--- config.mk ---
export PLATFORM = ihp-sg13g2
export DESIGN_NAME = peridot_cam_burstwriter_flat
export DESIGN_NICKNAME = d
export VERILOG_FILES = /design/src/rtl/peridot_cam_burstwriter_if.sv /design/src/rtl/peridot_cam_burstwriter.sv /design/src/flat_wrapper.sv
export SDC_FILE = /design/constraint.sdc
export NUM_CORES = 1
export LEC_CHECK = 0
export BUFFER_PORTS_ARGS = -buffer_cell sg13g2_buf_2
export CORE_UTILIZATION = 51
export CTS_CLUSTER_DIAMETER = 30
export DETAILED_ROUTE_END_ITERATION = 10
export PLACE_DENSITY = 0.94
export SYNTH_ARGS = -nofsm -noshare
export SYNTH_HDL_FRONTEND = slang
export SYNTH_SLANG_ARGS = --single-unit
--- constraint.sdc ---
create_clock -name avm_m1_clk -period 1.3 [get_ports avm_m1_clk]
set_input_delay 0.195 -clock avm_m1_clk [delete_from_list [all_inputs] [get_ports avm_m1_clk]]
set_output_delay 0.195 -clock avm_m1_clk [all_outputs]
set_load 0.05 [all_outputs]
--- src/rtl/peridot_cam_burstwriter_if.sv ---
// Avalon-MM burst write bundle between the frame writer and the memory slave.
interface peridot_cam_burstwriter_if;
    logic [31:0] avm_m1_address;
    logic        avm_m1_write;
    logic [31:0] avm_m1_writedata;
    logic [3:0]  avm_m1_byteenable;
    logic [4:0]  avm_m1_burstcount;
    logic        avm_m1_waitrequest;

    modport master (
        output avm_m1_address,
        output avm_m1_write,
        output avm_m1_writedata,
        output avm_m1_byteenable,
        output avm_m1_burstcount,
        input  avm_m1_waitrequest
    );

    modport slave (
        input  avm_m1_address,
        input  avm_m1_write,
        input  avm_m1_writedata,
        input  avm_m1_byteenable,
        input  avm_m1_burstcount,
        output avm_m1_waitrequest
    );
endinterface

--- src/rtl/peridot_cam_burstwriter.sv ---
// Camera frame writer: drains a show-ahead FIFO into memory as
// 16-beat Avalon-MM bursts, one burst per 64-byte line segment.
module peridot_cam_burstwriter #(
    parameter int FIFO_USEDW_WIDTH = 9
) (
    input  logic                        csi_global_reset_n,
    input  logic                        avm_m1_clk,
    input  logic                        start,
    input  logic [31:0]                 capaddress_top,
    input  logic [15:0]                 capcycle_num,
    output logic                        done,
    input  logic [FIFO_USEDW_WIDTH-1:0] fifo_usedw,
    input  logic [31:0]                 fifo_q,
    output logic                        fifo_rdack,
    peridot_cam_burstwriter_if.master   avm_m1
);

    typedef enum logic [1:0] {
        IDLE,
        WAIT,
        BURST,
        HOLD
    } state_t;

    localparam logic [FIFO_USEDW_WIDTH-1:0] BURST_WORDS =
        FIFO_USEDW_WIDTH'(16);

    state_t      state_q, state_d;
    logic [31:0] addr_q, addr_d;
    logic [15:0] remain_q, remain_d;
    logic [3:0]  beat_q, beat_d;
    logic [2:0]  hold_q, hold_d;
    logic        accept;

    assign accept = (state_q == BURST) && !avm_m1.avm_m1_waitrequest;

    always_ff @(posedge avm_m1_clk or negedge csi_global_reset_n) begin
        if (!csi_global_reset_n) begin
            state_q  <= IDLE;
            addr_q   <= '0;
            remain_q <= '0;
            beat_q   <= '0;
            hold_q   <= '0;
        end else begin
            state_q  <= state_d;
            addr_q   <= addr_d;
            remain_q <= remain_d;
            beat_q   <= beat_d;
            hold_q   <= hold_d;
        end
    end

    always_comb begin
        state_d  = state_q;
        addr_d   = addr_q;
        remain_d = remain_q;
        beat_d   = beat_q;
        hold_d   = hold_q;
        unique case (state_q)
            IDLE: begin
                if (start) begin
                    addr_d   = capaddress_top;
                    remain_d = capcycle_num;
                    beat_d   = '0;
                    if (capcycle_num != 16'd0) begin
                        state_d = WAIT;
                    end else begin
                        // empty frame: one entry clock ahead of the 4-clock hold
                        state_d = HOLD;
                        hold_d  = 3'd7;
                    end
                end
            end
            WAIT: begin
                if (fifo_usedw >= BURST_WORDS) begin
                    state_d = BURST;
                end
            end
            BURST: begin
                if (accept) begin
                    beat_d = beat_q + 4'd1;
                    if (beat_q == 4'hF) begin
                        addr_d   = addr_q + 32'd64;
                        remain_d = remain_q - 16'd1;
                        if (remain_q == 16'd1) begin
                            state_d = HOLD;
                            hold_d  = 3'd0;
                        end else begin
                            state_d = WAIT;
                        end
                    end
                end
            end
            HOLD: begin
                // long enough for a 3-flop synchronizer to see done rise
                hold_d = hold_q + 3'd1;
                if (hold_q == 3'd3) begin
                    state_d = IDLE;
                end
            end
            default: state_d = IDLE;
        endcase
    end

    assign done                     = (state_q == IDLE);
    assign fifo_rdack               = accept;
    assign avm_m1.avm_m1_write      = (state_q == BURST);
    assign avm_m1.avm_m1_address    = addr_q;
    assign avm_m1.avm_m1_writedata  = fifo_q;
    assign avm_m1.avm_m1_byteenable = 4'b1111;
    assign avm_m1.avm_m1_burstcount = 5'd16;

endmodule

--- src/flat_wrapper.sv ---
// flat-port wrapper written by rule: the top's interface ports become plain ports
module peridot_cam_burstwriter_flat 
#(
    parameter int FIFO_USEDW_WIDTH = 9
)
  (csi_global_reset_n, avm_m1_clk, start, capaddress_top, capcycle_num, done, fifo_usedw, fifo_q, fifo_rdack, avm_m1_avm_m1_address, avm_m1_avm_m1_write, avm_m1_avm_m1_writedata, avm_m1_avm_m1_byteenable, avm_m1_avm_m1_burstcount, avm_m1_avm_m1_waitrequest);
  peridot_cam_burstwriter_if avm_m1_i ();
  input  logic csi_global_reset_n;
  input  logic avm_m1_clk;
  input  logic start;
  input  logic [31:0] capaddress_top;
  input  logic [15:0] capcycle_num;
  output logic done;
  input  logic [FIFO_USEDW_WIDTH-1:0] fifo_usedw;
  input  logic [31:0] fifo_q;
  output logic fifo_rdack;
  output wire logic [$bits(avm_m1_i.avm_m1_address)-1:0] avm_m1_avm_m1_address;
  output wire logic [$bits(avm_m1_i.avm_m1_write)-1:0] avm_m1_avm_m1_write;
  output wire logic [$bits(avm_m1_i.avm_m1_writedata)-1:0] avm_m1_avm_m1_writedata;
  output wire logic [$bits(avm_m1_i.avm_m1_byteenable)-1:0] avm_m1_avm_m1_byteenable;
  output wire logic [$bits(avm_m1_i.avm_m1_burstcount)-1:0] avm_m1_avm_m1_burstcount;
  input wire logic [$bits(avm_m1_i.avm_m1_waitrequest)-1:0] avm_m1_avm_m1_waitrequest;
  assign avm_m1_avm_m1_address = avm_m1_i.avm_m1_address;
  assign avm_m1_avm_m1_write = avm_m1_i.avm_m1_write;
  assign avm_m1_avm_m1_writedata = avm_m1_i.avm_m1_writedata;
  assign avm_m1_avm_m1_byteenable = avm_m1_i.avm_m1_byteenable;
  assign avm_m1_avm_m1_burstcount = avm_m1_i.avm_m1_burstcount;
  assign avm_m1_i.avm_m1_waitrequest = avm_m1_avm_m1_waitrequest;
  peridot_cam_burstwriter #(.FIFO_USEDW_WIDTH(FIFO_USEDW_WIDTH)) u_core (.csi_global_reset_n(csi_global_reset_n), .avm_m1_clk(avm_m1_clk), .start(start), .capaddress_top(capaddress_top), .capcycle_num(capcycle_num), .done(done), .fifo_usedw(fifo_usedw), .fifo_q(fifo_q), .fifo_rdack(fifo_rdack), .avm_m1(avm_m1_i));
endmodule
=== Word-level counts from Yosys, hierarchy flattened ===
Cells that the tools add are included.

* $add $sub $neg: 4
* Magnitude comparators: 1
* Eq/ne operators: 13
* Mux-type cells: 25
* Reductions and logical operators: 10

{| class="wikitable"
|+ Operators with widths
! operator !! count
|-
| 32-bit 2-to-1 mux || 3
|-
| 32-bit case mux with 2 select lines || 1
|-
| 16-bit 2-to-1 mux || 3
|-
| 32-bit by 7-bit adder with 32-bit output (second input constant) || 1
|-
| 16-bit case mux with 2 select lines || 1
|-
| 16-bit by 1-bit equality test with 1-bit output (second input constant) || 1
|-
| 16-bit nonzero test || 1
|-
| 16-bit by 1-bit subtractor with 16-bit output (second input constant) || 1
|-
| 3-bit 2-to-1 mux || 5
|-
| 2-bit 2-to-1 mux || 7
|-
| 9-bit by 5-bit >= comparator with 1-bit output (second input constant) || 1
|-
| 3-bit case mux with 3 select lines || 1
|-
| 4-bit 2-to-1 mux || 2
|-
| 2-bit by 1-bit inequality test with 1-bit output (second input constant) || 4
|-
| 2-bit case mux with 4 select lines || 1
|-
| 4-bit case mux with 2 select lines || 1
|-
| 2-bit inequality test (second input constant) || 3
|-
| 6-bit AND reduction || 1
|-
| 5-bit AND reduction || 1
|-
| 4-bit by 1-bit adder with 4-bit output (second input constant) || 1
|-
| 2-bit equality test (second input constant) || 2
|-
| 4-bit equality test (second input constant) || 1
|-
| 4-bit AND reduction || 1
|-
| 3-bit by 1-bit adder with 3-bit output (second input constant) || 1
|-
| other kinds (8) || 8
|}

* Register bits after elaboration: 57
* Input bits: 93
* Logic and storage cells: 58

=== Depth between registers and ports, before layout ===
Gate-level depths: netlist (run 1).

* Word-level depth: 5
* Mapped depth: 9
* Gate-level depth less buffers: 5

=== Worst setup path after synthesis (run 1) ===
OpenSTA, ideal clock, no wires.

* Path type: reg-to-reg
* Start: register u_core.addr_q[6] (netlist: u_core.avm_m1.avm_m1_address[6])
* End: register u_core.addr_q[28] (netlist: u_core.avm_m1.avm_m1_address[28])
* Setup time: 125 ps
* Arrival time: 1327 ps
* Data required time: 1175 ps
* Slack: -151 ps
* Cell stages (with the launch flop): 9
* Period minus slack after synthesis: 1451 ps
* Path through: dfrbpq_1 -> buf_4 -> and4_1 -> buf_8 -> nand3_1 -> buf_2 -> nor4_2 -> and4_1 -> nor4_1

* Longest elaborated chain between the ends: 4

{| class="wikitable"
|+ RTL lines
! item !! line !! text
|-
| start: declaration || peridot_cam_burstwriter.sv:29 || <nowiki>logic [31:0] addr_q, addr_d;</nowiki>
|-
| start signal: assignment || peridot_cam_burstwriter.sv:46 || <nowiki>addr_q <= addr_d;</nowiki>
|-
| 32-bit by 7-bit adder with 32-bit output || peridot_cam_burstwriter.sv:83 || <nowiki>addr_d = addr_q + 32'd64;</nowiki>
|-
| 32-bit 2-to-1 mux || peridot_cam_burstwriter.sv:82 || <nowiki>if (beat_q == 4'hF) begin</nowiki>
|-
| 32-bit 2-to-1 mux || peridot_cam_burstwriter.sv:80 || <nowiki>if (accept) begin</nowiki>
|-
| 32-bit case mux with 2 select lines || peridot_cam_burstwriter.sv:59 || <nowiki>unique case (state_q)</nowiki>
|}

Every way passes these cells. The select of a mux whose other input is x is not followed.
A chain may end at the register's enable or synchronous reset.

=== Worst setup path in the final report (run 1) ===
* Start: register u_core.addr_q[8] (netlist: u_core.avm_m1.avm_m1_address[8])
* End: register u_core.addr_q[19] (netlist: u_core.avm_m1.avm_m1_address[19])

The elaborated chain is that of the path after synthesis.

==> results of run 1 <==
## power by group through the flow
stage | registers (W) | logic [W] | clock network [W]
floorplan | 0.00459 | 0.00203 | 0
global placement | 0.00391 | 0.00361 | 0
detailed placement | 0.00396 | 0.00378 | 0
CTS | 0.00394 | 0.00386 | 0.00156
global route | 0.00404 | 0.00450 | 0.00166
finish | 0.00395 | 0.00417 | 0.00154
## cells by family after synthesis
| family | synth area share (%) |
|---|---|
| and+or+nand+nor | 25.31 |
| DFF | 41.53 |
| muxes | 1.889 |
| AOI/OAI and AO/OA | 19.34 |
| buffers and inverters | 11.50 |
| other | 0.2159 |
| xor gates and xnor gates | 0.2159 |
## layer usage
| layer | share of wire [%] | vias to the layer above | GRT usage (%) |
|---|---|---|---|
| Metal5 | 0.024 | - | 0 |
| Metal4 | 7.6 | 2 | 0.2067 |
| Metal3 | 41 | 261 | 14.58 |
| Metal2 | 52 | 1877 | 26.73 |
| Metal1 | - | 1974 | - |
## layout make-up
type	instances	area, µm²
sequential	57	2823
inverter	22	125.2
tie	9	65.32
clock inverter	7	38.10
clock buffer	23	435.5
timing repair buffer	188	1736
fill	647	4505
multi-input combinational	315	3226
## worst paths after layout
check	to	slack, ps
worst max-delay path	u_core.avm_m1.avm_m1_address[19]	-30
worst min-delay path	u_core.avm_m1.avm_m1_address[30]	30
worst max register to register	u_core.avm_m1.avm_m1_address[19]	-30
worst min register to register	u_core.beat_q[3]	310
max in group asynchronous	u_core.hold_q[2]	790
min in group asynchronous	u_core.hold_q[0]	100
## state kept, by name, summed over array words and instances, names as in the netlist
signal,flops
u_core.remain_q,16
u_core.hold_q,3
u_core.avm_m1.avm_m1_address,32
u_core.beat_q,4
u_core.state_q,2
## cell usage in the layout (no fill, tap or decap), types with 6 or more instances in the layout
cell | netlist | routed
buf_8 | 3 | 25
nand4_1 | 14 | 14
nand3_1 | 19 | 19
nand2_1 | 29 | 29
a21oi_1 | 27 | 25
dfrbpq_2 | 0 | 17
a22oi_1 | 20 | 20
and3_1 | 6 | 6
mux2_1 | 7 | 7
buf_2 | 9 | 104
buf_1 | 65 | 76
buf_4 | 2 | 6
nand2b_1 | 7 | 6
o21ai_1 | 65 | 65
dfrbpq_1 | 57 | 40
nor4_1 | 13 | 9
a21o_1 | 15 | 15
nor3_1 | 18 | 16
nor2_1 | 32 | 31
and2_1 | 11 | 11
nor4_2 | 4 | 8
inv_1 | 22 | 28
## critical path, delay by kind of cell, from the launching register on
kind / cells / cell delay [ps]
DFF: 1 / 200
and+or+nand+nor: 3 / 540
buffers and inverters: 3 / 290
AOI/OAI and AO/OA: 2 / 160
## per-stage QoR
stage | utilization, % | TNS [ps] | instances
after detailed placement | 58.59 | -8.797 | 565
after global placement | 58.59 | 0 | 565
after CTS | 62.70 | 0 | 599
final | 65.22 | -28.07 | 621
after floorplan | - | -31.67 | 482
after global routing | 65.22 | -694.2 | 621
## what timing repair did
| item | in CTS | in global routing |
|---|---|---|
| gates resized for setup | 7 | 32 |
| setup buffers | 4 | 22 |
| hold buffers | 0 | 0 |
| setup endpoints to repair | 4 | 33 |
| pin swaps | 2 | 18 |
==> flow_summary.yaml, run 1 <==
run_status:
  status: "complete, but fails checks"
  failed_checks: "max-fanout violations, negative setup slack"
routing:
  wire_per_inst_um: 27.20
  first_pass_iters: 5
  vias: 4114
  drc: 0
  wl_metal3_mm: 6.848
  vias_per_cell: 6.625
  antenna_left: 0
  drt_first_iter_violations: 454
  wl_metal2_mm: 8.755
  dr_wl_metal4_mm: 1.283
  postRouteWirelength_mm: 16.89
pwr:
  p_sw_w: 0.003639
  vdd_drop_max_v: 0.01416
  p_per_area_nw_per_um2: 1144
  seqPwrFrac_pct: 40.9
  combinationalPowerShare_pct: 43.2
  p_leak_nw: 341.1
  p_int_w: 0.006026
  power_w: 0.009665
  power_frac_clock_pct: 16.0
  swShare_pct: 37.65
floorplan:
  design.die.area_um2: 22450
  ios: 169
  die_y_um: 149.8
  num_rows: 30
  tap_cells: 0
  die_w_um: 149.8
  core-area_um2: 12950
  initial_core_util_pct: 51.90
timing:
  maxSlewViolCount: 0
  tightest_slew_ps: 276.5
  fin_crit_sh_pct: 102.2
  fmax_ghz: 0.7530
  setup_violations: 1
  hold_slack_ps: 32.10
  drv_fanout: 1
  max_slew_margin_pct: 88.97
  rsz0062_at_grt: "yes"
  finalClockSkew_ps: 8.824
  fin_crit_ps: 1328
  finalHoldViolations: 0
  layout_setup_ws_ps: -28.07
layout:
  syn2layout_area_growth_pct: 25.66
  nNetsFinal: 703
  diodes: 0
  stdcell_area_um2: 8450
  layout-drive-gt1-share_pct: 27.54
critical_path:
  worstPathRequired_ps: 1500
  startpoint: "u_core.avm_m1.avm_m1_address[8]"
  slowest_delay_ps: 210
  path_cells: "and4_2 > buf_2 > and4_2 > nand4_1 > buf_2 > buf_1 > o21ai_1 > a22oi_1"
  reg2reg_depth: 8
  slowest_stage: "and4_2"
  critPathKind: "reg2reg"
  cp-end-kind: "flop"
  r2r-start: "u_core.avm_m1.avm_m1_address[8]"
  worst_setup_path_start_kind: "flop"
  crit_path_max_fanout: 6
  critPathArrivalTime_ps: 1530
synthesis:
  syn_avg_cell_area_um2: 14.16
  synth_top_area_share_pct: 41.53
  synth_top_area_cell: "dfrbpq_1"
  synth_ff_type: "dfrbpq_1"
  synth_area_leaders: "dfrbpq_1 (42%), o21ai_1 (8.8%), buf_1 (7.0%), a21oi_1 (3.6%), nor2_1 (3.5%)"
  seq_area_frac_synth_pct: 41.53
  netlist_area_um2: 6724
  synth_seq_cells: 57
  yosysWarnings: 1
  ys_top_cells_by_count: "buf_1 (65), o21ai_1 (65), dfrbpq_1 (57)"
  netlist-cell-type-count: 32
  syn_inst: 475
grt:
  grt_max_degree: 17
  grt_usage_pct: 10.02
  grt_pass1_vias: 3808
  grt_pass1_wl_mm: 25.32
  antenna_found_initial: 0
  grt_overflow: 0
clocking:
  clk_pin_slew_ps: 30
  root_buffer: "buf_4"
  clock_latency_ps: 340
  cts_buffers: 17
  clockBufferDepth: 2
  h-tree-depth: 4
  cts_tree: "built"
  cts_sinks: 57
min_path:
  holdCritStartpoint: "capaddress_top[30]"
  min_path_cells: 3
  hold_class: "in2reg"
place:
  placement.cell_area_um2: 7590
  place_hpwl_mm: 12.65
  numPortBuffers: 91
  post-place-ws_ps: -8.797
  place.gp.congestion: 0.5255
run:
  cap_violations: 0
No activity file was read; power rests on OpenSTA's default activity.
==> run 2, diff against run 1 <==
CELL_PAD_IN_SITES_DETAIL_PLACEMENT = 1   (was not set)
CELL_PAD_IN_SITES_GLOBAL_PLACEMENT = 2   (was not set)
CORE_UTILIZATION = 30   (was 51)
==> flow_summary.yaml, run 2 (synthesized netlist as in run 1, its figures left out) <==
run_status:
  status: "complete, but fails checks"
  failed_checks: "max-fanout violations"
layout:
  nNetsFinal: 707
  largest_register_ffs: 32
  layout-drive-gt1-share_pct: 27.59
  diodes: 0
  layout_common_cells: "buf_2 (103), buf_1 (80), o21ai_1 (65)"
  final_common_cell: "buf_2"
  stdcell_area_um2: 8900
  finalNonFillerCells: 627
  syn2layout_area_growth_pct: 32.35
floorplan:
  ios: 169
  die_y_um: 184.7
  tap_cells: 0
  initial_core_util_pct: 30.55
  core-area_um2: 22010
  die_w_um: 184.7
  design.die.area_um2: 34120
  num_rows: 39
critical_path:
  worstPathRequired_ps: 1460
  critPathKind: "reg2reg"
  cp-end-kind: "flop"
  critPathArrivalTime_ps: 1440
  crit_path_max_fanout: 5
  worst_setup_path_start_kind: "flop"
place:
  placement.cell_area_um2: 7639
  place.gp.congestion: 0.5061
  placed_cells: 572
  numPortBuffers: 91
  place_hpwl_mm: 14.54
timing:
  fin_crit_ps: 1279
  maxSlewViolCount: 0
  rsz0062_at_grt: "yes"
  fmax_ghz: 0.7817
  max_slew_margin_pct: 88.59
  tightest_slew_ps: 286.2
  finalHoldViolations: 0
  setup_violations: 0
  fin_crit_sh_pct: 98.41
  drv_fanout: 1
  finalClockSkew_ps: 20.62
pwr:
  p_per_area_nw_per_um2: 1222
  vdd_drop_max_v: 0.02965
  p_leak_nw: 817.0
  power_w: 0.01088
min_path:
  hold_class: "in2reg"
clocking:
  h-tree-depth: 4
  clk_pin_slew_ps: 30
  cts_buffers: 17
  ctsHoldBuffers: 0
  cts_tree: "built"
  root_buffer: "buf_8"
  cts_sinks: 57
  clock_latency_ps: 300
  clockBufferDepth: 2
routing:
  wire_per_inst_um: 30.67
  drc: 0
  first_pass_iters: 4
  drt_first_iter_violations: 209
  antenna_left: 0
  vias_per_cell: 6.301
  postRouteWirelength_mm: 19.23
  vias: 3951
grt:
  grt_max_degree: 17
  antenna_found_initial: 0
  grt_overflow: 0
  grt_usage_pct: 7.388
  grt_pass1_vias: 4024
  grt_pass1_wl_mm: 28.41
run:
  cap_violations: 0
[run 2: where the power goes]
part / internal [W] / switching [W]
sequential: 0.00350 / 0.000424
clock: 0.00192 / 0.000744
combinational: 0.00155 / 0.00273
[run 2: metrics by stage]
stage	hold WS, ps	setup TNS [ps]	util [%]	worst slack [ps]
3_3_place_gp	283.2	0	34.71	20.40
5_1_grt	44.34	-648.0	40.44	-74.71
4_1_cts	74.24	0	38.87	0.4089
6_report	77.31	0	40.44	20.70
2_1_floorplan	271.2	-31.67	-	-27.05
3_5_place_dp	296.7	-5.005	34.71	-5.005
[run 2: final timing paths]
kind,slack (ps),depth (start not counted),to,startpoint
max in group asynchronous,770,3,u_core.remain_q[8],csi_global_reset_n
min in group asynchronous,170,1,u_core.avm_m1.avm_m1_address[23],csi_global_reset_n
min reg2reg,300,2,u_core.remain_q[6],u_core.remain_q[6]
max,20,7,u_core.avm_m1.avm_m1_address[25],u_core.avm_m1.avm_m1_address[15]
max reg2reg,20,7,u_core.avm_m1.avm_m1_address[25],u_core.avm_m1.avm_m1_address[15]
min,80,3,u_core.avm_m1.avm_m1_address[24],capaddress_top[24]
[run 2: final cells by class]
class	instances	area, µm²
clock buffer	25	807.4
clock inverter	7	38.10
fill	1591	13110
inverter	22	121.6
multi-input combinational	315	3231
sequential	57	2820
tie	9	65.32
timing repair buffer	192	1816
[run 2: timing repair]
action | 4_1_cts | 5_1_grt
setup endpoints to repair | 5 | 41
gates resized for setup | 11 | 33
setup buffers | 3 | 21
pin swaps | 3 | 23
[run 2: critical path, cell delays in order, from the launching register on]
cell      delay, ps
dfrbpq_2        200
and4_2          200
nand4_1         120
buf_2           120
buf_1            90
nor3_2          150
a21oi_1         110
nor4_1          150
[run 2: per-layer routing]
layer,routed length [µm],GRT usage (%)
Metal2,10890,19.73
Metal5,10,0
Metal4,536,0.3688
Metal3,7791,10.50
==> run 3, diff against run 2 <==
CORE_MARGIN = 20   (was not set)
==> flow_summary.yaml, run 3 (synthesized netlist as in run 1, its figures left out) <==
critical_path:
  startpoint: "u_core.avm_m1.avm_m1_address[16]"
  critPathKind: "reg2reg"
  slowest_stage: "and4_2"
  r2r-start: "u_core.avm_m1.avm_m1_address[16]"
  worstPathRequired_ps: 1470
  critPathArrivalTime_ps: 1450
  worst_setup_path_start_kind: "flop"
  path_cells: "and4_2 > nand4_1 > buf_2 > nor4_2 > buf_2 > and3_1 > nor4_2"
  r2r_slack_ps: 30
  slowest_delay_ps: 210
  crit_path_max_fanout: 4
  reg2reg_depth: 7
  cp-endpoint: "u_core.avm_m1.avm_m1_address[26]"
  timing.rr.end: "u_core.avm_m1.avm_m1_address[26]"
  cp-end-kind: "flop"
timing:
  fin_crit_ps: 1274
  hold_slack_ps: 68.47
  max_slew_margin_pct: 90.33
  maxSlewViolCount: 0
  fmax_ghz: 0.7850
  tightest_slew_ps: 242.5
  fin_crit_sh_pct: 97.99
  rsz0062_at_grt: "yes"
  drv_fanout: 1
  finalHoldViolations: 0
  setup_violations: 0
  finalClockSkew_ps: 5.576
grt:
  grt_overflow: 0
  antenna_found_initial: 0
  grt_usage_pct: 6.932
  grt_use_metal4_pct: 0.2473
  busiest_layer: "Metal2"
  grt_use_metal3_pct: 10.53
  grt_max_degree: 17
  use_metal2_pct: 17.82
  grt_pass1_vias: 4141
  grt_pass1_wl_mm: 28.45
floorplan:
  design.die.area_um2: 35990
  die_y_um: 189.7
  tap_cells: 0
  ios: 169
  core-area_um2: 21440
  die_w_um: 189.7
  num_rows: 38
  initial_core_util_pct: 31.36
layout:
  layout-drive-gt1-share_pct: 27.54
  layout_common_cells: "buf_2 (101), buf_1 (75), o21ai_1 (65)"
  nNetsFinal: 702
  largest_register_ffs: 32
  syn2layout_area_growth_pct: 30.87
  final_common_cell: "buf_2"
  finalNonFillerCells: 621
  diodes: 0
min_path:
  min_path_cells: 3
  hold_class: "in2reg"
routing:
  drt_first_iter_violations: 193
  vias_per_cell: 6.329
  first_pass_iters: 4
  wire_per_inst_um: 30.52
  postRouteWirelength_mm: 18.95
  antenna_left: 0
  vias: 3930
  drc: 0
clocking:
  clockBufferDepth: 2
  cts_buffers: 17
  clk_pin_slew_ps: 30
  clock_latency_ps: 290
  h-tree-depth: 4
  cts_sinks: 57
  cts_tree: "built"
  root_buffer: "buf_8"
place:
  numPortBuffers: 91
  placed_cells: 572
  place.gp.congestion: 0.5280
  place_hpwl_mm: 14.88
pwr:
  p_per_area_nw_per_um2: 1221
  p_leak_nw: 789.7
  power_w: 0.01075
  vdd_drop_max_v: 0.02374
run_status:
  failed_checks: "max-fanout violations"
  status: "complete, but fails checks"
run:
  cap_violations: 0
## run 3: layout make-up
cell class                      instances  area, µm²
Fill cell                            1544      12640
Multi-Input combinational cell        315       3208
Sequential cell                        57       2821
Timing Repair Buffer                  187       1744
Clock buffer                           24      800.2
Inverter                               22      123.4
Tie cell                                9      65.32
Clock inverter                          7      38.10
## run 3: through the flow
step | utilization (%) | worst slack [ps] | cell area, µm² | TNS (ps)
finish | 41.04 | 26.14 | 8800 | 0
global route | 41.04 | -74.70 | 8800 | -259.7
CTS | 39.62 | 1.072 | 8495 | 0
detailed placement | 35.51 | -19.47 | 7613 | -57.79
global placement | 35.51 | 16.77 | 7613 | 0
floorplan | - | -27.05 | 6809 | -31.67
## run 3: how the worst min path moves through the flow
stage / startpoint / slack (ps) / endpoint
2_1_floorplan: u_core.remain_q[9] / 270 / u_core.remain_q[9]
3_5_place_dp: u_core.avm_m1.avm_m1_address[16] / 300 / u_core.avm_m1.avm_m1_address[16]
4_1_cts: capaddress_top[30] / 50 / u_core.avm_m1.avm_m1_address[30]
6_report: capaddress_top[30] / 70 / u_core.avm_m1.avm_m1_address[30]
3_3_place_gp: u_core.remain_q[9] / 280 / u_core.remain_q[9]
5_1_grt: capaddress_top[5] / 70 / u_core.avm_m1.avm_m1_address[5]
## run 3: power by group
group	internal, W	switching, W
logic	0.00148	0.00269
clock network	0.00191	0.000735
registers	0.00351	0.000426
## run 3: layer usage
metal / up-vias / share of wire (%) / wire length [µm]
Metal3: 124 / 42 / 8018
Metal4: 6 / 2.9 / 555
Metal2: 1824 / 55 / 10360
Metal1: 1976 / - / -
Metal5: - / 0.074 / 14
## run 3: worst max-delay path: cells and delay by family, from the launching register on
kind	cells	cell delay, ps
buffers and inverters	2	270
DFF	1	190
and+or+nand+nor	5	690
## run 3: repair_timing
action                                  4_1_cts  5_1_grt
setup buffers                                 1       17
endpoints found under the hold margin         0        0
endpoints found under the setup margin        9       40
gates resized for setup                       8       35
hold buffers                                  0        0
pin swaps                                     2       16
